[config.mk]
export PLATFORM = asap7
export DESIGN_NAME = flag_branch_ctrl
export DESIGN_NICKNAME = d
export VERILOG_FILES = /design/src/rtl/flag_branch_ctrl.sv
export SDC_FILE = /design/constraint.sdc
export NUM_CORES = 1
export LEC_CHECK = 0
export ABC_AREA = 1
export BUFFER_PORTS_ARGS = -buffer_cell BUFx2_ASAP7_75t_R
export CAP_MARGIN = 0
export CORE_MARGIN = 3
export CORE_UTILIZATION = 39
export CORNER = TC
export DETAILED_ROUTE_END_ITERATION = 12
export PLACE_DENSITY = 0.63
export SYNTH_ARGS = -nofsm -noshare
export SYNTH_HDL_FRONTEND = slang
export SYNTH_SLANG_ARGS = --single-unit
[constraint.sdc]
# times in ps, capacitances in fF
create_clock -name CLK -period 316 [get_ports CLK]
set_clock_uncertainty 10 [all_clocks]
set_input_delay 15.8 -clock CLK [delete_from_list [all_inputs] [get_ports CLK]]
set_output_delay 15.8 -clock CLK [all_outputs]
set_load 0.5 [all_outputs]
[src/rtl/flag_branch_ctrl.sv]
// Flag capture, PC/branch evaluation and run/halt sequencing for the core.
// Consumes ALU compare flags and drives the fetch PC.
module flag_branch_ctrl #(
    parameter int          PC_W   = 10,
    parameter int          OFF_W  = 8,
    parameter logic [2:0]  SEQ_OP = 3'd5,
    parameter logic [2:0]  SLT_OP = 3'd6
) (
    input  logic             CLK,
    input  logic             RST_N,
    input  logic             start,
    input  logic             halt,
    input  logic             stall,
    input  logic [2:0]       alu_op,
    input  logic             flag_valid,
    input  logic             equalFlag,
    input  logic             lessThanFlag,
    input  logic [1:0]       br_type,
    input  logic [OFF_W-1:0] br_offset,
    output logic [PC_W-1:0]  pc,
    output logic             eq_q,
    output logic             lt_q,
    output logic             taken,
    output logic             running,
    output logic             done
);

    localparam logic [1:0] S_IDLE = 2'd0;
    localparam logic [1:0] S_RUN  = 2'd1;
    localparam logic [1:0] S_HALT = 2'd2;

    localparam logic [1:0] BR_EQ  = 2'b01;
    localparam logic [1:0] BR_LT  = 2'b10;
    localparam logic [1:0] BR_JMP = 2'b11;

    logic [1:0]      state_q, state_d;
    logic [PC_W-1:0] pc_q, pc_d;
    logic            eq_d, lt_d;
    logic            taken_q, taken_d;
    logic            cond;
    logic [PC_W-1:0] off_sext;

    assign off_sext = PC_W'($signed(br_offset));

    // Branch condition always reads the registered flags, so a capture in the
    // same cycle only becomes visible to the next branch.
    assign cond = ((br_type == BR_EQ) && eq_q) ||
                  ((br_type == BR_LT) && lt_q) ||
                   (br_type == BR_JMP);

    always_comb begin
        state_d = state_q;
        pc_d    = pc_q;
        eq_d    = eq_q;
        lt_d    = lt_q;
        taken_d = 1'b0;
        case (state_q)
            S_IDLE, S_HALT: begin
                if (start) begin
                    state_d = S_RUN;
                    pc_d    = '0;
                    eq_d    = 1'b0;
                    lt_d    = 1'b0;
                end
            end
            S_RUN: begin
                if (halt) begin
                    state_d = S_HALT;
                end else if (!stall) begin
                    pc_d    = cond ? (pc_q + off_sext) : (pc_q + PC_W'(1));
                    taken_d = cond;
                    if (flag_valid && (alu_op == SEQ_OP)) eq_d = equalFlag;
                    if (flag_valid && (alu_op == SLT_OP)) lt_d = lessThanFlag;
                end
            end
            default: state_d = S_IDLE;
        endcase
    end

    always_ff @(posedge CLK) begin
        if (!RST_N) begin
            state_q <= S_IDLE;
            pc_q    <= '0;
            eq_q    <= 1'b0;
            lt_q    <= 1'b0;
            taken_q <= 1'b0;
        end else begin
            state_q <= state_d;
            pc_q    <= pc_d;
            eq_q    <= eq_d;
            lt_q    <= lt_d;
            taken_q <= taken_d;
        end
    end

    assign pc      = pc_q;
    assign taken   = taken_q;
    assign running = (state_q == S_RUN);
    assign done    = (state_q == S_HALT);

endmodule

==> results of run 1 <==
## area by class of cell
type,instances,area (sq um)
Clock buffer,4,0.4228
Fill cell,324,22.72
Inverter,42,1.925
Multi-Input combinational cell,142,15.41
Sequential cell,15,4.374
Tap cell,52,1.516
Timing Repair Buffer,69,5.570
## through the flow
stage / TNS [ps] / instances / utilization
finish: -21.03 / 324 / 0.5626
global route: -98.95 / 324 / 0.5626
CTS: -37.34 / 322 / 0.5570
global placement: -10.75 / 308 / 0.5309
floorplan: -32.18 / 201 / -
detailed placement: -21.15 / 308 / 0.5309
## metal layers
metal	track usage	routed length (um)	up-vias
M2	0.07432	199	934
M4	0.02173	58	23
M1	-	-	772
M7	0	0	-
M5	0.01516	31	0
M6	0	0	0
M3	0.06720	226	68
## cell usage in the layout (no fill, tap or decap)
cell type and n:
BUFx2 43, INVx1 38, NAND2x1 28, AOI21x1 27, BUFx3 27, NOR2x1 22, OAI21x1 16, DFFHQNx1 15
XOR2x2 11, AO21x1 11, NAND2x2 5, AND2x2 4, INVx2 3, AND3x1 3, OA21x2 3, NAND3x1 2
OR4x1 2, OA211x2 2, BUFx6f 2, INVx4 1, AND3x2 1, AOI211x1 1, XOR2x1 1, OR3x1 1
OAI22x1 1, FAx1 1, BUFx10 1
## power by group through the flow
| stage | Clock, uW | Combinational [uW] | Sequential [uW] |
|---|---|---|---|
| finish | 43.6 | 56.3 | 59.8 |
| CTS | 44.6 | 56.2 | 59.8 |
| global placement | 0 | 53.0 | 62.4 |
| detailed placement | 0 | 53.1 | 62.4 |
| global route | 46.4 | 59.5 | 59.9 |
| floorplan | 0 | 35.5 | 62.3 |
## cells by family after synthesis
| family | Yosys count | share of synthesized area |
|---|---|---|
| compound gates | 61 | 0.3152 |
| flops | 15 | 0.2016 |
| fa+ha+maj | 1 | 0.009409 |
| simple gates | 68 | 0.2876 |
| xor+xnor | 12 | 0.08938 |
| buf+inv | 44 | 0.09677 |
## state kept, by name (all words and copies together) (netlist names)
register	count
taken	1
pc	10
state_q	2
eq_q	1
lt_q	1
## worst min-delay path, cell delays in order
cell and delay, ps:
BUFx2 15, BUFx2 25, AND3x1 20
## how the worst min path moves through the flow
stage	from	to	slack [ps]	depth (start not counted)
finish	RST_N	pc[0]	2	3
global route	RST_N	pc[0]	0.6	3
CTS	RST_N	pc[0]	1	3
detailed placement	start	state_q[1]	37	3
global placement	start	state_q[1]	37	3
floorplan	RST_N	pc[0]	8	1
## what timing repair did
| item | in CTS | in global routing |
|---|---|---|
| setup buffers | 5 | 2 |
| hold buffers | 5 | 0 |
| resized for setup | 3 | 2 |
| endpoints found under the hold margin | 6 | 0 |
| setup endpoints to repair | 5 | 6 |
| pin swaps | 7 | 11 |
==> results.rst, run 1 <==
.. list-table::
   :header-rows: 1

   * - Metric
     - Value
   * - Count of state elements after synthesis
     - 15
   * - Min Clock Period, post-route
     - 326.0 ps
   * - Slowest stage cell on the critical path
     - DFFHQNx1
   * - Maximum count of clock buffers along a single path
     - 2
   * - Post-detailed-routing wire length
     - 516 um
   * - Period utilization
     - 1.032
   * - Area of all placed cells without fillers
     - 29.22 sq um
   * - Most instantiated flip-flop cell in the synthesis netlist
     - DFFHQNx1
   * - Slew Viols, Final
     - 0
   * - Drt initial violations
     - 18
   * - Post-synth ARST share
     - 0
   * - Total Die Area
     - 181.1 sq um
   * - Combined area of all synthesized cells
     - 21.70 sq um
   * - Worst path arrival time
     - 347 ps
   * - Delay of the slowest critical-path stage
     - 68 ps
   * - CTS sink count
     - 15
   * - Post-layout power
     - 159.7 uW
   * - Post-Place Worst Slack
     - -6.656 ps
   * - Cell with the most instances after synthesis
     - INVx1
   * - Top-area cell type share of the netlist area
     - 0.2016
   * - Violations in the final reports
     - setup timing
   * - Ports placed on the boundary
     - 36
   * - Power density over the cells
     - 5467 mW/mm^2
   * - Placed Area
     - 27.57 sq um
   * - Critical path cell sequence
     - INVx4 -> OAI21x1 -> BUFx3 -> NAND2x2 -> AOI21x1 -> FAx1 -> INVx1 -> NAND3x1 -> AOI21x1 -> AO21x1 -> AO21x1 -> AOI21x1
   * - Horizontal die dimension
     - 13.46 um
   * - Via count of the routed design
     - 1797
   * - Floorplan row count
     - 26
   * - Hpwl dp
     - 442.9 um
   * - Result of the run
     - complete, but fails checks
   * - R2R Path Start
     - eq_q
   * - Final setup violating endpoints
     - 4
   * - Post-synthesis net count
     - 223
   * - Htree depth
     - 1
   * - Mean area per synthesized cell
     - 0.1079 sq um
   * - End point of the critical path
     - pc[4]
   * - GRT Resource Usage Total
     - 0.03649
   * - Congestion Overflow GR
     - 0
   * - Peak supply drop
     - 1401 uV
   * - Kind of cell adding the most delay to the critical path
     - compound AO/OA/AOI/OAI gates
   * - Worst-case headroom to the max-slew limit
     - 0.6567
   * - Share of total power in combinational logic
     - 0.353
   * - Gate Count Post-Synth
     - 201
   * - Maximum number of pins on one net before global-route repair
     - 10
   * - Number of global-route vias before repair
     - 1763
   * - Fraction of the yosys area taken by sequential cells
     - 0.2016
   * - Crit end category
     - register
   * - CTS Root Cell
     - BUFx2
   * - Reg2Reg Depth
     - 12
   * - Fmax
     - 3067 MHz
   * - Launch point of the critical path
     - eq_q
   * - Initial cell density of the core
     - 0.4177
   * - Worst-Skew Late Latency
     - 45 ps
   * - Cell type with the highest occurrence count on the critical path
     - AOI21x1
   * - Wire length of the first global-routing pass
     - 849 um
   * - Number of buffer and inverter stages on the critical path
     - 3
   * - Worst R2R End
     - pc[4]
   * - Number of violations of the max-capacitance limit
     - 0
   * - Required @ worst endpoint
     - 337 ps
   * - Post-route worst setup slack
     - -10.02 ps
   * - Floorplan Core Area
     - 51.93 sq um
   * - Number of endpoints with negative hold slack in the final report
     - 0
   * - Relative contribution of the clock network to total power
     - 0.273
   * - N_diodes
     - 0
   * - DRT Pass-1 Iters
     - 3
   * - Kind of start point of the critical path
     - register
   * - Count of distinct cell types in the synthesized netlist
     - 23
   * - Unrepaired setup endpoints after global routing
     - true
   * - TritonCTS clock tree
     - done
   * - Quantity of I/O buffers inserted on ports
     - 35
   * - Most area-hungry cell type in the Yosys netlist
     - DFFHQNx1
   * - Tightest Hold Check Type
     - in -> reg
   * - Number of warnings issued by yosys
     - 1
   * - Sequential fraction of design power
     - 0.374
   * - Int Pwr
     - 107.7 uW
   * - Worst Tran Pin Value
     - 109.9 ps
   * - Dominant cells by area after synthesis
     - DFFHQNx1 (20%), AOI21x1 (15%), NAND2x1 (13%)
   * - Switch share
     - 0.3257
   * - Placer Congestion
     - 0.5272
   * - Setup slack on the worst flop-to-flop path
     - -10 ps
   * - Layout Nets
     - 295
   * - Mean routed wirelength per cell
     - 1.593 um
   * - Setup Crit Path Kind
     - reg -> reg
   * - Final ANT Viol Nets
     - 0
   * - Total stage count of the critical path
     - 12
   * - Net Sw Power
     - 52.03 uW
   * - Biggest fanout along the worst timing path
     - 3
   * - Signed area change from the synthesized netlist to the final layout
     - 34.68%
   * - Worst hold slack across all endpoints
     - 2.463 ps
   * - Share of final-layout standard cells stronger than drive strength 1
     - 0.3787
   * - Die H
     - 13.46 um
   * - Remaining design rule violation count
     - 0
   * - Ratio of routed vias to standard cells
     - 5.546
   * - Clk slew on worst S/H paths
     - 31 ps
   * - CTS Buf Count
     - 3
   * - Pleak
     - 0.02763 uW
   * - Leading post-synthesis cells by instance count
     - INVx1 (38), NAND2x1 (31), AOI21x1 (27), NOR2x1 (22), OAI21x1 (16)
No activity file was read; power rests on OpenSTA's default activity.
==> inputs of run 2 (changes only) <==
--- a/config.mk
+++ b/config.mk
@@ -12,7 +12,6 @@
 export CORE_UTILIZATION = 39
 export CORNER = TC
 export DETAILED_ROUTE_END_ITERATION = 12
-export PLACE_DENSITY = 0.63
 export SYNTH_ARGS = -nofsm -noshare
 export SYNTH_HDL_FRONTEND = slang
 export SYNTH_SLANG_ARGS = --single-unit
==> constraint.sdc (replaced) <==
# times in ps, capacitances in fF
create_clock -name CLK -period 290 [get_ports CLK]
set_clock_uncertainty 10 [all_clocks]
set_input_delay 14.5 -clock CLK [delete_from_list [all_inputs] [get_ports CLK]]
set_output_delay 14.5 -clock CLK [all_outputs]
set_load 0.5 [all_outputs]
==> results.rst, run 2 (synthesis results as in run 1) <==
.. list-table::
   :header-rows: 1

   * - Metric
     - Value
   * - Switch share
     - 0.3248
   * - Slew Viols, Final
     - 0
   * - Post-Layout Cell Count
     - 334
   * - Quantity of I/O buffers inserted on ports
     - 35
   * - CTS sink count
     - 15
   * - Share of total power in combinational logic
     - 0.372
   * - Clk slew on worst S/H paths
     - 31 ps
   * - Mean routed wirelength per cell
     - 1.563 um
   * - Fmax
     - 3115 MHz
   * - Hpwl dp
     - 444.1 um
   * - Layout Nets
     - 305
   * - Violations in the final reports
     - setup timing
   * - Min Clock Period, post-route
     - 321.0 ps
   * - Post-detailed-routing wire length
     - 522 um
   * - Setup Crit Path Kind
     - reg -> reg
   * - Slowest stage cell on the critical path
     - DFFHQNx1
   * - Worst path arrival time
     - 342 ps
   * - GRT Resource Usage Total
     - 0.03684
   * - Share of final-layout standard cells stronger than drive strength 1
     - 0.4255
   * - Leading cell type in the layout, fill and taps excluded
     - BUFx2
   * - Total Die Area
     - 181.1 sq um
   * - Required @ worst endpoint
     - 311 ps
   * - Worst Tran Pin Value
     - 112.7 ps
   * - Int Pwr
     - 120.9 uW
   * - Initial cell density of the core
     - 0.4177
   * - Highest-count cells in the layout ignoring fill and taps
     - BUFx2 (45), INVx1 (35), BUFx3 (34), NAND2x1 (27), AOI21x1 (27)
   * - Final ANT Viol Nets
     - 0
   * - Maximum count of clock buffers along a single path
     - 2
   * - Horizontal die dimension
     - 13.46 um
   * - Post-route worst setup slack
     - -31.04 ps
   * - Worst-case headroom to the max-slew limit
     - 0.6478
   * - Floorplan row count
     - 26
   * - Critical path cell sequence
     - INVx4 -> OAI21x1 -> BUFx6f -> AOI21x1 -> XOR2x2 -> NAND2x1 -> INVx1 -> AOI21x1 -> OAI21x1 -> INVx2 -> NAND2x1 -> NAND2x1 -> AOI21x1
   * - TritonCTS clock tree
     - done
   * - Number of endpoints with negative hold slack in the final report
     - 0
   * - Number of violations of the max-capacitance limit
     - 0
   * - Result of the run
     - complete, but fails checks
   * - Wire length of the first global-routing pass
     - 843 um
   * - Pleak
     - 0.02977 uW
   * - Kind of start point of the critical path
     - register
   * - Signed area change from the synthesized netlist to the final layout
     - 40.46%
   * - Floorplan Core Area
     - 51.93 sq um
   * - Peak supply drop
     - 1465 uV
   * - Tightest Hold Check Type
     - in -> reg
   * - Fill cell count
     - 315
   * - Remaining design rule violation count
     - 0
   * - Post-Place Worst Slack
     - -34.00 ps
   * - Period utilization
     - 1.107
   * - Unrepaired setup endpoints after global routing
     - true
   * - Final setup violating endpoints
     - 7
   * - CTS Buf Count
     - 3
   * - CTS Root Cell
     - BUFx2
   * - Power density over the cells
     - 5875 mW/mm^2
   * - Worst-Skew Late Latency
     - 45 ps
   * - Ratio of routed vias to standard cells
     - 5.443
   * - N_diodes
     - 0
   * - DRT Pass-1 Iters
     - 4
   * - Delay of the slowest critical-path stage
     - 69 ps
   * - Net Sw Power
     - 58.14 uW
   * - Htree depth
     - 1
   * - Final Util
     - 0.5867
   * - Die H
     - 13.46 um
   * - Biggest fanout along the worst timing path
     - 4
   * - Congestion Overflow GR
     - 0
   * - Relative contribution of the clock network to total power
     - 0.265
   * - Maximum number of pins on one net before global-route repair
     - 10
   * - Via count of the routed design
     - 1818
   * - Ports placed on the boundary
     - 36
   * - Drt initial violations
     - 18
   * - Crit end category
     - register
   * - Number of global-route vias before repair
     - 1789
   * - Sequential fraction of design power
     - 0.364
   * - Number of placed cells counting well taps
     - 315
   * - Number of flip-flops in the largest register
     - 10
   * - TNS Setup
     - -150.8 ps
   * - Placer Congestion
     - 0.5301
run 2: changes by cell type in the layout (fill, tap and decap cells not counted), moves of 2 or more:
cell    previous run  this run
BUFx2             43        45
BUFx3             27        34
INVx1             38        35
INVx2              3         5
NOR2x1            22        19
NOR2x2             0         3
run 2: power by group through the flow:
stage	combinational (uW)	clock, uW	sequential, uW
6_report	66.5	47.4	65.1
5_1_grt	69.9	50.9	65.2
4_1_cts	66.6	48.5	65.1
3_5_place_dp	59.6	0	67.9
3_3_place_gp	59.6	0	67.9
2_1_floorplan	38.8	0	67.8
run 2: timing repair:
item | 4_1_cts | 5_1_grt
pin swaps | 27 | 16
setup endpoints to repair | 8 | 8
gates resized for setup | 8 | 4
hold buffers | 7 | 0
setup buffers | 9 | 0
hold endpoints to repair | 6 | 0
run 2: final cells by class:
class / instances / area [sq um] / share of cell area
multi-input cells: 142 / 15.70 / 0.5153
well taps: 52 / 1.516 / 0.04976
flip-flops and latches: 15 / 4.374 / 0.1435
clock buffers: 4 / 0.4228 / 0.01388
repair buffers: 79 / 6.474 / 0.2124
inverters: 42 / 1.983 / 0.06507
run 2: metrics by stage:
stage	power, uW	instance area [sq um]	hold WS (ps)
finish	179.0	30.47	3.489
CTS	180.2	30.33	1.984
floorplan	106.7	21.75	7.057
detailed placement	127.5	28.30	35.39
global placement	127.6	28.30	35.95
global route	186.0	30.47	2.724
run 2: worst paths after layout:
check / cells after the start / start / to / slack [ps]
setup / recovery: 13 / eq_q / pc[7] / -31
hold / removal: 4 / br_offset[0] / pc[0] / 3
setup reg to reg: 13 / eq_q / pc[7] / -31
hold reg to reg: 3 / pc[9] / pc[9] / 64
run 2: worst max-delay path, delay by kind of cell, from the launching register on:
| family | cells | cell delay (ps) |
|---|---|---|
| AO/OA/AOI/OAI | 5 | 94 |
| XOR/XNOR | 1 | 39 |
| buffers and inverters | 4 | 59 |
| flip-flops | 1 | 69 |
| AND/OR/NAND/NOR | 3 | 34 |
run 2: routing by layer:
| metal | track usage | routed length (um) |
|---|---|---|
| M7 | 0 | 0 |
| M6 | 0 | 0 |
| M5 | 0.01940 | 42 |
| M4 | 0.01712 | 42 |
| M3 | 0.06570 | 221 |
| M2 | 0.07825 | 215 |
==> inputs of run 3 (changes only) <==
--- a/config.mk
+++ b/config.mk
@@ -6,12 +6,12 @@
 export NUM_CORES = 1
 export LEC_CHECK = 0
 export ABC_AREA = 1
-export BUFFER_PORTS_ARGS = -buffer_cell BUFx2_ASAP7_75t_R
 export CAP_MARGIN = 0
 export CORE_MARGIN = 3
 export CORE_UTILIZATION = 39
 export CORNER = TC
 export DETAILED_ROUTE_END_ITERATION = 12
+export DONT_BUFFER_PORTS = 1
 export SYNTH_ARGS = -nofsm -noshare
 export SYNTH_HDL_FRONTEND = slang
 export SYNTH_SLANG_ARGS = --single-unit
==> results.rst, run 3 (synthesis results as in run 1) <==
.. list-table::
   :header-rows: 1

   * - Metric
     - Value
   * - Min Clock Period, post-route
     - 319.0 ps
   * - Violations in the final reports
     - setup timing
   * - Result of the run
     - complete, but fails checks
   * - Worst hold slack across all endpoints
     - 3.217 ps
   * - Slew Viols, Final
     - 0
   * - TritonCTS clock tree
     - done
   * - Tightest Hold Check Type
     - in -> reg
   * - Floorplan row count
     - 26
   * - GRT Resource Usage Total
     - 0.03575
   * - Critical path cell sequence
     - BUFx3 -> NAND2x1 -> AND3x2 -> BUFx3 -> XOR2x2 -> NAND2x1 -> NOR2x1 -> OAI21x1 -> AOI21x1 -> OAI21x1 -> AOI21x1
   * - Horizontal die dimension
     - 13.46 um
   * - Slowest stage cell on the critical path
     - DFFHQNx1
   * - Worst-case headroom to the max-slew limit
     - 0.8175
   * - Leading cell type in the layout, fill and taps excluded
     - BUFx3
   * - CTS sink count
     - 15
   * - Hpwl dp
     - 444.5 um
   * - Period utilization
     - 1.100
   * - Global-route track usage on M2
     - 0.07029
   * - Htree depth
     - 1
   * - Maximum count of clock buffers along a single path
     - 2
   * - Fill cell count
     - 302
   * - Power density over the cells
     - 6082 mW/mm^2
   * - Drt initial violations
     - 46
   * - Post-route worst setup slack
     - -28.98 ps
   * - Wire length of the first global-routing pass
     - 825 um
   * - Kind of start point of the critical path
     - register
   * - Die H
     - 13.46 um
   * - Delay of the slowest critical-path stage
     - 69 ps
   * - Floorplan Core Area
     - 51.93 sq um
   * - Ports placed on the boundary
     - 36
   * - Worst path arrival time
     - 341 ps
   * - Worst-Skew Late Latency
     - 47 ps
   * - Via count of the routed design
     - 1775
   * - Final setup violating endpoints
     - 7
   * - M4 Resource Use GR
     - 0.01932
   * - Signed area change from the synthesized netlist to the final layout
     - 33.06%
   * - M3 usage
     - 0.06437
   * - Maximum number of pins on one net before global-route repair
     - 10
   * - Placed Area
     - 25.98 sq um
   * - Clk slew on worst S/H paths
     - 35 ps
   * - CTS Root Cell
     - BUFx2
   * - Final Util
     - 0.5559
   * - Quantity of I/O buffers inserted on ports
     - 0
   * - Setup Crit Path Kind
     - reg -> reg
   * - Mean routed wirelength per cell
     - 1.639 um
   * - Area of all placed cells without fillers
     - 28.87 sq um
   * - Unrepaired setup endpoints after global routing
     - true
   * - Number of global-route vias before repair
     - 1709
   * - Number of endpoints with negative hold slack in the final report
     - 0
   * - Placer Congestion
     - 0.5218
   * - GRT Max-Usage Layer
     - M2
   * - Biggest fanout along the worst timing path
     - 4
   * - Congestion Overflow GR
     - 0
   * - Initial cell density of the core
     - 0.4177
   * - Relative contribution of the clock network to total power
     - 0.277
   * - Peak supply drop
     - 1456 uV
   * - Share of final-layout standard cells stronger than drive strength 1
     - 0.3636
   * - Pleak
     - 0.02806 uW
   * - Net Sw Power
     - 57.37 uW
   * - Highest-count cells in the layout ignoring fill and taps
     - BUFx3 (44), INVx1 (38), NAND2x1 (28), AOI21x1 (27), NOR2x1 (21)
   * - Required @ worst endpoint
     - 312 ps
   * - Layout Nets
     - 287
   * - Number of flip-flops in the largest register
     - 10
   * - Int Pwr
     - 118.2 uW
   * - CTS Buf Count
     - 3
   * - Total Die Area
     - 181.1 sq um
   * - Fmax
     - 3135 MHz
   * - Crit end category
     - register
   * - Final ANT Viol Nets
     - 0
   * - Share of total power in combinational logic
     - 0.352
   * - Number of violations of the max-capacitance limit
     - 0
   * - Switch share
     - 0.3268
   * - DRT Pass-1 Iters
     - 4
   * - Remaining design rule violation count
     - 0
   * - N_diodes
     - 0
   * - Sequential fraction of design power
     - 0.371
   * - Post-detailed-routing wire length
     - 518 um
   * - Worst Tran Pin Value
     - 58.41 ps
   * - Ratio of routed vias to standard cells
     - 5.617
## run 3: cell types whose count changed in the layout (fill, tap and decap cells not counted), sizes merged
cell,before,now
BUF,83,65
## run 3: stage by stage
step | setup WS, ps | setup TNS (ps) | power [uW] | std cells
after floorplan | -40.91 | -176.0 | 106.7 | 201
after global placement | -30.68 | -157.0 | 119.9 | 284
after detailed placement | -33.62 | -168.4 | 120.0 | 284
after CTS | -38.17 | -238.3 | 173.5 | 312
after global routing | -38.57 | -235.7 | 180.8 | 316
final | -28.98 | -154.2 | 175.6 | 316
## run 3: timing repair
item	4_1_cts	5_1_grt
hold buffers	16	0
hold endpoints to repair	15	0
gates resized for setup	2	2
setup buffers	8	5
pin swaps	15	10
endpoints found under the setup margin	8	8
## run 3: path summary, 6_finish.rpt
check,slack [ps],to,startpoint,cells after the start
worst max-delay path,-29,pc[9],eq_q,11
worst min-delay path,3,pc[1],RST_N,3
worst max register to register,-29,pc[9],eq_q,11
worst min register to register,67,pc[9],pc[9],3
## run 3: power groups by stage
stage	clock network, uW	registers, uW	logic (uW)
after floorplan	0	67.8	38.8
after global placement	0	67.9	51.9
after detailed placement	0	67.9	52.1
after CTS	48.8	65.2	59.5
after global routing	50.6	65.3	64.9
final	48.6	65.2	61.8
## run 3: worst max-delay path, delay by kind of cell, from the launching register on
kind	cells	cell delay [ps]
xor+xnor	1	28
buf+inv	2	53
simple gates	4	89
flops	1	69
compound gates	4	53
## run 3: layout make-up
class                           count  area [sq um]  share of cell area
Tap cell                           52         1.516             0.05253
Timing Repair Buffer               61         5.161              0.1788
Clock buffer                        4        0.4228             0.01465
Multi-Input combinational cell    142         15.47              0.5359
Sequential cell                    15         4.374              0.1515
Inverter                           42         1.925             0.06667
## run 3: routing by layer
layer | vias up | wire length, um
M1 | 756 | -
M2 | 939 | 197
M3 | 58 | 219
M4 | 22 | 51
M5 | 0 | 50
M6 | 0 | 0
M7 | - | 0
